**src/rtl/fft_drv_pkg.sv**
```systemverilog
// Shared types and helpers for the FFT butterfly operand sequencer.
// Build option: FFT_DRV_CLEAR_STEP_EN adds the trailing CLEAR press.
package fft_drv_pkg;

  typedef enum logic [1:0] {
    IDLE,
    PRESS,
    GAP,
    DONE
  } drv_state_t;

  // Press k moves the butterfly controller into step k.
  typedef enum logic [3:0] {
    STORE_W   = 4'd0,
    STORE_B   = 4'd1,
    CALC_REWB = 4'd2,
    CALC_IMY  = 4'd3,
    CALC_IMZ  = 4'd4,
    STORE_A   = 4'd5,
    CALC_REZ2 = 4'd6,
    CALC_REZ  = 4'd7,
    CALC_REY  = 4'd8,
    DISP_REY  = 4'd9,
    DISP_IMY  = 4'd10,
    DISP_REZ  = 4'd11,
    DISP_IMZ  = 4'd12,
    CLEAR     = 4'd13
  } drv_step_t;

`ifdef FFT_DRV_CLEAR_STEP_EN
  localparam drv_step_t LAST_STEP = CLEAR;
`else
  localparam drv_step_t LAST_STEP = DISP_IMZ;
`endif

  // Steps whose press carries an operand byte on dataIn.
  function automatic logic is_data_step(input drv_step_t s);
    return (s == STORE_W) || (s == STORE_B) || (s == STORE_A);
  endfunction

  // Steps during which the butterfly shows a result byte.
  function automatic logic is_disp_step(input drv_step_t s);
    return (s == DISP_REY) || (s == DISP_IMY) || (s == DISP_REZ) || (s == DISP_IMZ);
  endfunction

  // Byte lane of out_data for a display step: ReY is the top byte.
  function automatic logic [1:0] disp_byte_index(input drv_step_t s);
    case (s)
      DISP_REY: return 2'd3;
      DISP_IMY: return 2'd2;
      DISP_REZ: return 2'd1;
      default:  return 2'd0;
    endcase
  endfunction

endpackage

```
**src/rtl/fft_butterfly_driver_press_timer.sv**
```systemverilog
// Loadable down-counter with zero flag; times both the press and gap phases.
module press_timer #(
  parameter int unsigned WIDTH = 4
) (
  input  logic             clk,
  input  logic             rst,
  input  logic             load,
  input  logic [WIDTH-1:0] load_value,
  output logic             zero
);

  logic [WIDTH-1:0] count_q;

  // Load takes priority; otherwise count down and park at zero.
  always_ff @(posedge clk or posedge rst) begin
    if (rst) begin
      count_q <= '0;
    end else if (load) begin
      count_q <= load_value;
    end else if (count_q != '0) begin
      count_q <= count_q - 1'b1;
    end
  end

  assign zero = (count_q == '0);

endmodule

```
**src/rtl/fft_butterfly_driver.sv**
```systemverilog
// Host-side sequencer that replays the butterfly's button-paced press
// sequence for one operand set and collects the four displayed bytes.
// Build option: FFT_DRV_CLEAR_STEP_EN issues the final CLEAR press.
module fft_butterfly_driver
  import fft_drv_pkg::*;
#(
  parameter int unsigned HOLD_CYCLES = 16,
  parameter int unsigned GAP_CYCLES  = 16
) (
  input  logic        Clock,
  input  logic        Reset,
  input  logic        in_valid,
  output logic        in_ready,
  input  logic [7:0]  in_w,
  input  logic [7:0]  in_b,
  input  logic [7:0]  in_a,
  output logic [7:0]  dataIn,
  output logic        ReadyIn,
  input  logic [7:0]  result,
  output logic        out_valid,
  input  logic        out_ready,
  output logic [31:0] out_data
);

  localparam int unsigned TMAX = (HOLD_CYCLES > GAP_CYCLES) ? HOLD_CYCLES : GAP_CYCLES;
  localparam int unsigned TW   = (TMAX > 1) ? $clog2(TMAX) : 1;
  localparam logic [TW-1:0] HOLD_LOAD = TW'(HOLD_CYCLES - 1);
  localparam logic [TW-1:0] GAP_LOAD  = TW'(GAP_CYCLES - 1);

  drv_state_t state_q, state_n;
  drv_step_t  step_q, step_n;

  logic [7:0]  b_q, a_q;
  logic [7:0]  data_q, data_n;
  logic        ready_q, ready_in_n;
  logic        in_ready_q, in_ready_n;
  logic        out_valid_q, out_valid_n;
  logic [31:0] out_data_q;

  logic          timer_load;
  logic [TW-1:0] timer_val;
  logic          timer_zero;
  logic          latch_en;
  logic          capture_en;

  press_timer #(.WIDTH(TW)) u_timer (
    .clk        (Clock),
    .rst        (Reset),
    .load       (timer_load),
    .load_value (timer_val),
    .zero       (timer_zero)
  );

  // Next-state and next-output logic; outputs are computed one cycle ahead
  // so every port is driven straight from a flop.
  always_comb begin
    state_n     = state_q;
    step_n      = step_q;
    timer_load  = 1'b0;
    timer_val   = '0;
    data_n      = data_q;
    ready_in_n  = ready_q;
    out_valid_n = out_valid_q;
    latch_en    = 1'b0;
    capture_en  = 1'b0;

    case (state_q)
      IDLE: begin
        if (in_valid && in_ready_q) begin
          latch_en   = 1'b1;
          state_n    = PRESS;
          step_n     = STORE_W;
          timer_load = 1'b1;
          timer_val  = HOLD_LOAD;
          ready_in_n = 1'b1;
          data_n     = in_w;
        end
      end
      PRESS: begin
        if (timer_zero) begin
          state_n    = GAP;
          timer_load = 1'b1;
          timer_val  = GAP_LOAD;
          ready_in_n = 1'b0;
        end
      end
      GAP: begin
        if (timer_zero) begin
          capture_en = is_disp_step(step_q);
          if (step_q == LAST_STEP) begin
            state_n     = DONE;
            out_valid_n = 1'b1;
          end else begin
            state_n    = PRESS;
            step_n     = drv_step_t'(step_q + 4'd1);
            timer_load = 1'b1;
            timer_val  = HOLD_LOAD;
            ready_in_n = 1'b1;
            // W is only ever loaded at accept, so a later data step is B or A.
            data_n     = '0;
            if (is_data_step(step_n)) begin
              data_n = (step_n == STORE_B) ? b_q : a_q;
            end
          end
        end
      end
      DONE: begin
        if (out_valid_q && out_ready) begin
          state_n     = IDLE;
          out_valid_n = 1'b0;
        end
      end
      default: state_n = IDLE;
    endcase

    in_ready_n = (state_n == IDLE);
  end

  // State, step, operand latches and registered outputs.
  always_ff @(posedge Clock or posedge Reset) begin
    if (Reset) begin
      state_q     <= IDLE;
      step_q      <= STORE_W;
      b_q         <= '0;
      a_q         <= '0;
      data_q      <= '0;
      ready_q     <= 1'b0;
      in_ready_q  <= 1'b1;
      out_valid_q <= 1'b0;
      out_data_q  <= '0;
    end else begin
      state_q     <= state_n;
      step_q      <= step_n;
      data_q      <= data_n;
      ready_q     <= ready_in_n;
      in_ready_q  <= in_ready_n;
      out_valid_q <= out_valid_n;
      if (latch_en) begin
        b_q <= in_b;
        a_q <= in_a;
      end
      if (capture_en) begin
        out_data_q[{disp_byte_index(step_q), 3'b000} +: 8] <= result;
      end
    end
  end

  assign in_ready  = in_ready_q;
  assign dataIn    = data_q;
  assign ReadyIn   = ready_q;
  assign out_valid = out_valid_q;
  assign out_data  = out_data_q;

endmodule

```
**config.mk**
```make
export PLATFORM = asap7
export DESIGN_NAME = fft_butterfly_driver
export DESIGN_NICKNAME = d
export VERILOG_FILES = /design/src/rtl/fft_drv_pkg.sv /design/src/rtl/fft_butterfly_driver_press_timer.sv /design/src/rtl/fft_butterfly_driver.sv
export SDC_FILE = /design/constraint.sdc
export NUM_CORES = 1
export LEC_CHECK = 0
export BUFFER_PORTS_ARGS = -buffer_cell BUFx2_ASAP7_75t_R
export CAP_MARGIN = 20
export CELL_PAD_IN_SITES_DETAIL_PLACEMENT = 1
export CELL_PAD_IN_SITES_GLOBAL_PLACEMENT = 2
export CORE_MARGIN = 1.5
export CORE_UTILIZATION = 40
export CORNER = TC
export DETAILED_ROUTE_END_ITERATION = 12
export GPL_ROUTABILITY_DRIVEN = 0
export PLACE_DENSITY_LB_ADDON = 0.1
export SETUP_SLACK_MARGIN = 50.0
export SYNTH_ARGS = -nofsm -noshare
export SYNTH_HDL_FRONTEND = slang
export SYNTH_SLANG_ARGS = --single-unit
```
**constraint.sdc**
```tcl
# times in ps, capacitances in fF
create_clock -name Clock -period 520 [get_ports Clock]
set_clock_uncertainty 15 [all_clocks]
set_input_delay 78 -clock Clock [delete_from_list [all_inputs] [get_ports Clock]]
set_output_delay 78 -clock Clock [all_outputs]
set_load 2 [all_outputs]
```
==> impl_metrics.csv, run 1 <==
group,metric,value,unit
routing,vias_per_cell,6.44,
grt,grt-ovfl-total,0,
final_layout,layout.nets,523,
cts,root_buffer,"BUFx4",
place,dp_hpwl,859,µm
routing,wirelength,1160,µm
die,ioPinCount,79,
place,port_buffers,78,
sta,fin_crit,374,ps
routing,drt_iter0_drc,79,
grt,grt_pass1_vias,3569,
worst_setup_path,cp_top_family,"simple AND/OR/NAND/NOR gates",
sta,rsz0062_at_grt,"false",
sta,worst_pin_slew,184,ps
final_layout,final_cell_mix,"83 x BUFx2, 69 x DFFASRHQNx1, 69 x TIEHIx1",
sta,fmax,2670,MHz
die,num_rows,41,
worst_setup_path,crit_path_start_kind,"register",
grt,grt_max_degree,39,
die,die_y,14.4,µm
grt,track_usage,6.93,%
cts,cts.path.max_buffers,2,
routing,drt_pass1_iterations,4,
grt,grt_pass1_wl,1860,µm
cts,cts_tree,"built",
worst_setup_path,path_cells,"AND4x1 -> AND5x2 -> AND2x4 -> AO21x2",
logic_synthesis,syn_area,52.1,µm²
place,post_dp_cell_area,61.1,µm²
die,die_w,14.4,µm
worst_setup_path,worst_ep_required_time,550,ps
logic_synthesis,ys_ff_latch,69,
sta,max_slew_margin,42.4,%
cts,hold_buffers,0,
cts,cts.clk_slew.worst_paths,22,ps
sta,finalCritPeriodShare,71.9,%
cts,h-tree-depth,3,
cts,cts_sinks,69,
worst_setup_path,crit_type,"reg2reg",
routing,route.detailed.drc,0,
die,core,126,µm²
worst_setup_path,cp_num_buf_inv,0,
worst_setup_path,cp_slowest_cell,"AND5x2",
logic_synthesis,syn_area_per_cell,0.150,µm²
final_layout,syn_to_final_growth,20.3,%
cts,insertion_delay,62,ps
routing,wl_per_cell,2.03,µm
final_layout,drive_above_1_share,37.0,%
sta,setup_viol,0,
worst_setup_path,critPathArrivalTime,404,ps
power,finalPower,0.000491,W
logic_synthesis,yosysWarningCount,1,
sta,hold_ws,20.0,ps
cts,cts_setup_buffers,0,
sta,setup_tns,0,ps
die,dieArea,208,µm²
final_layout,antennaDiodeCount,0,
final_layout,multi_input_area,20.8,µm²
logic_synthesis,yosysSeqAreaShare,50.3,%
cts,cts_resized,0,
power,ir_drop,2.09,mV
sta,final_hold_viol_count,0,
die,initial_utilization,41.3,%
sta,final-max-slew-violation-count,0,
final_layout,layout_commonest_cell,"BUFx2",
routing,ant_nets,0,
power,total_leakage_power,45.6,nW
routing,num_vias,3698,
worst_setup_path,slowest_delay,109,ps
final_layout,fillers,872,
run,maxCapViolations,0,
worst_setup_path,critPathCaptureType,"register",
final_layout,regArea,26.2,µm²
worst_setup_path,crit_fanout,27,
final_layout,stdcell_area,62.6,µm²
min_path,hold_class,"in2reg",
logic_synthesis,netlist_instances,346,
logic_synthesis,synth_cell_types,33,
power,powerDensity,7840,nW/µm²
cts,cts_made_buffers,9,
run_status,outcome,"finished clean",
==> layer usage <==
layer / wire [µm] / vias to the layer above / global-route usage (%)
M1: - / 1387 / -
M2: 450 / 2059 / 15.2
M3: 561 / 212 / 13.6
M4: 109 / 40 / 2.57
M5: 41 / 0 / 2.62
M6: 0 / 0 / 0
M7: 0 / - / 0
==> through the flow <==
step / utilization, % / cells / setup WS (ps)
floorplan: - / 414 / 163
global route: 49.6 / 574 / 136
detailed placement: 48.4 / 558 / 154
CTS: 49.6 / 574 / 148
global placement: 48.4 / 558 / 156
finish: 49.6 / 574 / 146
==> state kept, by name (all words and copies together) (netlist names), 2 cells and up <==
signal and cells:
out_data 32, u_timer.count_q 4, state_q 2, b_q 8, step_q 4, a_q 8, dataIn 8
==> power by group <==
| part | internal [W] | leakage, nW | switching (W) |
|---|---|---|---|
| Clock | 0.0000476 | 1.73 | 0.0000532 |
| Combinational | 0.0000911 | 32.8 | 0.0000969 |
| Sequential | 0.000175 | 11.1 | 0.0000268 |
==> area by class of cell <==
| class | count | area share [%] |
|---|---|---|
| clock inverters | 1 | 0.116 |
| well taps | 82 | 3.82 |
| multi-input cells | 196 | 33.3 |
| clock buffers | 15 | 2.33 |
| repair buffers | 81 | 9.50 |
| flip-flops and latches | 69 | 41.8 |
| inverters | 61 | 4.31 |
| tie cells | 69 | 4.82 |
==> cells in the mapped netlist <==
master	n	share of area (%)
DFFASRHQNx1	69	50
NOR2x2	1	0.28
NAND3x1	2	0.62
INVx1	60	5.0
OA33x2	8	2.2
AO21x2	20	3.9
OR3x1	4	0.67
BUFx3	4	0.67
OR4x1	5	0.98
OR2x2	9	1.5
AND3x1	3	0.50
OA21x2	18	3.5
AND4x2	1	0.22
AND2x2	8	1.3
AND4x1	5	0.98
INVx2	1	0.11
BUFx12f	3	1.5
AOI221x1	1	0.39
OA211x2	12	2.7
OAI21x1	2	0.45
BUFx4f	2	0.45
TIEHIx1	1	0.084
AND5x2	2	1.1
AOI22x1	1	0.28
AOI211x1	1	0.34
NAND2x1	20	3.4
BUFx2	7	0.98
AOI21x1	25	5.6
AO32x1	9	2.0
NOR2x1	13	2.2
AO21x1	22	3.7
AND2x4	4	1.1
BUFx6f	3	0.84
==> logic make-up after synthesis <==
group | count (synthesis) | synth area share [%]
flops | 69 | 50.3
other cells | 1 | 0.0840
simple gates | 77 | 14.9
compound gates | 119 | 25.2
buf+inv | 80 | 9.61
==> path summary, 6_finish.rpt <==
path / end / from / cells past startpoint / slack [ps]
setup / recovery: out_data[13]$_DFFE_PP0P_ / u_timer.count_q[0]$_DFFE_PP0P_ / 4 / 146
hold / removal: b_q[4]$_DFFE_PP0P_ / in_b[4] / 2 / 20
setup reg to reg: out_data[13]$_DFFE_PP0P_ / u_timer.count_q[0]$_DFFE_PP0P_ / 4 / 146
hold reg to reg: out_valid$_DFFE_PP0P_ / out_valid$_DFFE_PP0P_ / 1 / 52
max in group asynchronous: out_data[14]$_DFFE_PP0P_ / Reset / 3 / 333
min in group asynchronous: a_q[7]$_DFFE_PP0P_ / Reset / 2 / 37
Note: power is estimated with default switching activity, not from simulation.
==> run 2, diff against run 1 <==
- CORE_UTILIZATION: 40 -> 37
- clock period: 520 -> 355 ps (I/O delays scaled with it)
==> run 2 against run 1 <==
Effect of this change: clock power rose by 78%; highest routed layer unchanged; largest cell class unchanged; combinational power rose by 60%; critical path type unchanged; maximum frequency rose by 26%; clock-buffer cell count did not move; non-clock buffer count rose by 33.
==> impl_metrics.csv, run 2 (synthesized netlist as in run 1, its figures left out) <==
group,metric,value,unit
min_path,min_path_cells,3,
worst_setup_path,rr_endpoint,"out_data[1]$_DFFE_PP0P_",
worst_setup_path,regToRegStartpoint,"u_timer.count_q[1]$_DFFE_PP0P_",
min_path,hold_class,"in2reg",
routing,wl_per_cell,1.96,µm
routing,wl_m2,503,µm
worst_setup_path,rrSetupSlack,59,ps
die,core,137,µm²
worst_setup_path,critPathCaptureType,"register",
final_layout,layout_commonest_cell,"BUFx2",
die,initial_utilization,37.9,%
final_layout,largest_register_ffs,32,
grt,grt_max_degree,44,
worst_setup_path,crit_fanout,16,
run_status,outcome,"finished clean",
grt,track_usage,6.77,%
sta,setup_tns,0,ps
final_layout,multi_input_area,20.9,µm²
final_layout,antennaDiodeCount,0,
die,die_y,14.9,µm
power,ir_drop,3.69,mV
final_layout,fillers,957,
routing,wl_m3,574,µm
power,powerDensity,11700,nW/µm²
place,port_buffers,78,
cts,cts_sinks,69,
worst_setup_path,crit_path_start_kind,"register",
run,maxCapViolations,0,
min_path,min_to,"a_q[5]$_DFFE_PP0P_",
grt,grt_pass1_wl,1940,µm
cts,root_buffer,"BUFx4",
sta,setup_viol,0,
sta,max_slew_margin,59.1,%
grt,grt-ovfl-total,0,
place,post_dp_cell_area,62.2,µm²
final_layout,drive_above_1_share,41.1,%
sta,finalCritPeriodShare,83.5,%
cts,cts.path.max_buffers,2,
sta,rsz0062_at_grt,"true",
routing,num_vias,3839,
place,dp_hpwl,897,µm
final_layout,syn_to_final_growth,26.6,%
cts,h-tree-depth,3,
die,ioPinCount,79,
grt,grt_pass1_vias,3755,
worst_setup_path,r2r_cells,5,
worst_setup_path,critPathArrivalTime,339,ps
sta,hold_ws,10.2,ps
sta,final-max-slew-violation-count,0,
die,num_rows,43,
final_layout,final_cell_mix,"98 x BUFx2, 69 x DFFASRHQNx1, 69 x TIEHIx1",
routing,wirelength,1200,µm
worst_setup_path,crit_type,"reg2reg",
min_path,worstHoldStart,"in_a[5]",
sta,worst_pin_slew,131,ps
cts,insertion_delay,63,ps
final_layout,layout.nets,556,
routing,route.detailed.drc,0,
sta,fmax,3370,MHz
routing,drt_iter0_drc,76,
routing,drt_pass1_iterations,4,
routing,wl_m4,76,µm
sta,fin_crit,296,ps
final_layout,regArea,26.2,µm²
cts,cts_tree,"built",
cts,cts.clk_slew.worst_paths,23,ps
final_layout,stdcell_area,65.9,µm²
worst_setup_path,worst_ep_required_time,397,ps
power,total_leakage_power,50.6,nW
die,die_w,14.9,µm
routing,ant_nets,0,
cts,cts_made_buffers,9,
routing,vias_per_cell,6.28,
die,dieArea,221,µm²
sta,final_hold_viol_count,0,
[run 2: worst max-delay path by stage]
stage,startpoint,end,slack (ps),depth (start not counted)
global placement,step_q[1]$_DFFE_PP0P_,dataIn[0]$_DFFE_PP0P_,52,4
CTS,u_timer.count_q[0]$_DFFE_PP0P_,out_data[1]$_DFFE_PP0P_,54,5
finish,u_timer.count_q[1]$_DFFE_PP0P_,out_data[1]$_DFFE_PP0P_,59,5
detailed placement,step_q[1]$_DFFE_PP0P_,dataIn[2]$_DFFE_PP0P_,53,4
floorplan,u_timer.count_q[1]$_DFFE_PP0P_,out_data[10]$_DFFE_PP0P_,77,7
global route,u_timer.count_q[1]$_DFFE_PP0P_,out_data[1]$_DFFE_PP0P_,50,5
[run 2: cell type report]
cell class              count  area share, %
flip-flops and latches     69           39.7
multi-input cells         196           31.7
tie cells                  69           4.58
inverters                  61           4.09
clock inverters             1          0.155
repair buffers            114           13.2
clock buffers              15           2.81
well taps                  86           3.81
[run 2: worst max-delay path: stages, from the launching register on]
cell         delay [ps]
DFFASRHQNx1          79
AND4x1               45
BUFx3                29
AND5x2               70
NOR2x1               20
AO21x1               25
[run 2: report_power, final]
part	switching [W]	internal [W]
Combinational	0.000152	0.000148
Clock	0.0000824	0.0000972
Sequential	0.0000343	0.000257
[run 2: metrics by stage]
step / utilization [%] / instances / setup slack, ps / total power, W
finish: 48.0 / 611 / 58.7 / 0.000770
global route: 48.0 / 611 / 49.9 / 0.000801
CTS: 47.6 / 605 / 53.9 / 0.000771
detailed placement: 45.3 / 573 / 52.6 / 0.000590
global placement: 45.3 / 573 / 52.4 / 0.000587
floorplan: - / 414 / 76.6 / 0.000536
[run 2: routing by layer]
metal	GRT usage, %	part of all wire (%)
M2	15.1	42
M3	13.1	48
M4	2.19	6.3
M5	2.71	3.7
M6	0	0
M7	0	0
[run 2: what timing repair did]
item / CTS / global route
setup endpoints to repair: 3 / 9
hold endpoints to repair: 24 / 5
setup buffers: 2 / 2
resized for setup: 0 / 1
hold buffers: 14 / 4
gates cloned: 0 / 0
==> run 3, diff against run 2 <==
- clock period: 355 -> 305 ps (I/O delays scaled with it)
==> run 3 against run 2 <==
Effect of this change: design area rose by 6.2%; via count rose by 5.4%; worst hold slack got worse by 5.1 ps; critical path depth rose by 1; utilization rose by 3.0 points; first-iteration DRC count fell by 24%; die area did not move; non-clock buffer count rose by 38; clock-buffer cell count fell by 1; highest routed layer unchanged.
==> impl_metrics.csv, run 3 (synthesized netlist as in run 1, its figures left out) <==
group,metric,value,unit
cts,insertion_delay,63,ps
final_layout,final_cell_mix,"112 x BUFx2, 69 x DFFASRHQNx1, 69 x TIEHIx1",
sta,final_hold_viol_count,0,
place,dp_hpwl,912,µm
die,ioPinCount,79,
die,initial_utilization,37.9,%
worst_setup_path,regToRegStartpoint,"step_q[3]$_DFFE_PP0P_",
power,p_int,0.000600,W
grt,grt_pass1_wl,1980,µm
worst_setup_path,r2r_cells,6,
cts,cts_sinks,69,
min_path,worstHoldStart,"in_a[6]",
routing,wl_per_cell,1.93,µm
grt,grt-busiest-layer,"M2",
power,total_leakage_power,58.5,nW
sta,max_slew_margin,52.5,%
sta,final-max-slew-violation-count,0,
cts,root_buffer,"BUFx4",
routing,route.detailed.drc,0,
worst_setup_path,crit_type,"reg2reg",
power,ir_drop,3.97,mV
cts,cts.clk_slew.worst_paths,22,ps
grt,m2_usage,14.9,%
place,post_dp_cell_area,63.0,µm²
grt,grt_pass1_vias,3797,
routing,drt_pass1_iterations,3,
power,powerDensity,13100,nW/µm²
power,seqPwrFrac,35.8,%
routing,num_vias,4047,
cts,cts_tree,"built",
final_layout,largest_register_ffs,32,
die,die_y,14.9,µm
power,p_comb_share,43.1,%
min_path,min_to,"a_q[6]$_DFFE_PP0P_",
worst_setup_path,crit_fanout,16,
sta,setup_viol,0,
die,die_w,14.9,µm
grt,grtUsagem3,14.0,%
place,port_buffers,78,
grt,use_m4,2.46,%
die,num_rows,43,
final_layout,layout_commonest_cell,"BUFx2",
routing,wirelength,1260,µm
sta,setup_tns,0,ps
final_layout,drive_above_1_share,46.2,%
worst_setup_path,critPathArrivalTime,302,ps
sta,fmax,3850,MHz
grt,grt_max_degree,33,
run,maxCapViolations,0,
worst_setup_path,worst_ep_required_time,347,ps
grt,track_usage,6.94,%
worst_setup_path,rr_endpoint,"dataIn[1]$_DFFE_PP0P_",
final_layout,antennaDiodeCount,0,
routing,drt_iter0_drc,58,
min_path,min_path_cells,3,
worst_setup_path,rrSetupSlack,45,ps
sta,fin_crit,260,ps
final_layout,stdcell_area,69.9,µm²
power,swShare,34.7,%
cts,h-tree-depth,3,
die,core,137,µm²
power,clkPwrFrac,21.1,%
final_layout,syn_to_final_growth,34.4,%
min_path,hold_class,"in2reg",
worst_setup_path,critPathCaptureType,"register",
power,finalPower,0.000919,W
routing,vias_per_cell,6.24,
grt,grt-ovfl-total,0,
final_layout,fillers,995,
sta,rsz0062_at_grt,"true",
sta,worst_pin_slew,152,ps
routing,ant_nets,0,
worst_setup_path,crit_path_start_kind,"register",
run_status,outcome,"finished clean",
final_layout,layout.nets,594,
worst_setup_path,crit_start,"step_q[3]$_DFFE_PP0P_",
power,power.switching,0.000319,W
sta,finalCritPeriodShare,85.2,%
cts,cts.path.max_buffers,2,
cts,cts_made_buffers,9,
die,dieArea,221,µm²
[run 3: worst max path at each step]
stage | end | slack [ps] | cells after the start
floorplan | out_data[10]$_DFFE_PP0P_ | 35 | 7
global placement | dataIn[2]$_DFFE_PP0P_ | 17 | 4
detailed placement | dataIn[3]$_DFFE_PP0P_ | 20 | 4
CTS | dataIn[5]$_DFFE_PP0P_ | 47 | 5
global route | dataIn[6]$_DFFE_PP0P_ | 39 | 5
finish | dataIn[1]$_DFFE_PP0P_ | 45 | 6
[run 3: metrics by stage]
step / util [%] / worst slack, ps / hold slack [ps] / std cells
after detailed placement: 45.9 / 20.4 / 49.6 / 580
final: 50.9 / 45.0 / 5.15 / 649
after CTS: 49.8 / 47.1 / 0.0298 / 633
after floorplan: - / 35.0 / 37.9 / 414
after global routing: 50.9 / 38.9 / 0.0619 / 649
after global placement: 45.9 / 16.7 / 48.3 / 580
[run 3: power groups by stage]
| stage | clock network (W) | logic [W] | registers [W] |
|---|---|---|---|
| global placement | 0 | 0.000360 | 0.000338 |
| finish | 0.000194 | 0.000396 | 0.000329 |
| CTS | 0.000199 | 0.000390 | 0.000329 |
| detailed placement | 0 | 0.000361 | 0.000338 |
| floorplan | 0 | 0.000285 | 0.000340 |
| global route | 0.000207 | 0.000417 | 0.000332 |
[run 3: cell type report]
cell class | instances | area [µm²] | area share, %
clock buffers | 14 | 1.65 | 2.36
clock inverters | 2 | 0.160 | 0.229
well taps | 86 | 2.51 | 3.59
flip-flops and latches | 69 | 26.2 | 37.4
repair buffers | 152 | 12.4 | 17.7
multi-input cells | 196 | 21.4 | 30.5
inverters | 61 | 2.70 | 3.86
tie cells | 69 | 3.02 | 4.32
[run 3: repair_timing]
action / CTS / global route
hold buffers: 18 / 13
hold endpoints to repair: 47 / 13
setup endpoints to repair: 52 / 46
resized for setup: 14 / 8
setup buffers: 18 / 2
cloned: 1 / 1
pin swaps: 6 / 1
[run 3: layer usage]
| layer | routed length, µm | vias to the layer above |
|---|---|---|
| M1 | - | 1529 |
| M2 | 477 | 2268 |
| M3 | 630 | 202 |
| M4 | 103 | 48 |
| M5 | 43 | 0 |
| M6 | 0 | 0 |
| M7 | 0 | - |
[run 3: worst max-delay path: stages, from the launching register on]
cell,delay [ps]
DFFASRHQNx1,66
BUFx3,25
AND4x1,35
BUFx6f,27
NAND2x1,11
OA211x2,35
OA33x2,36
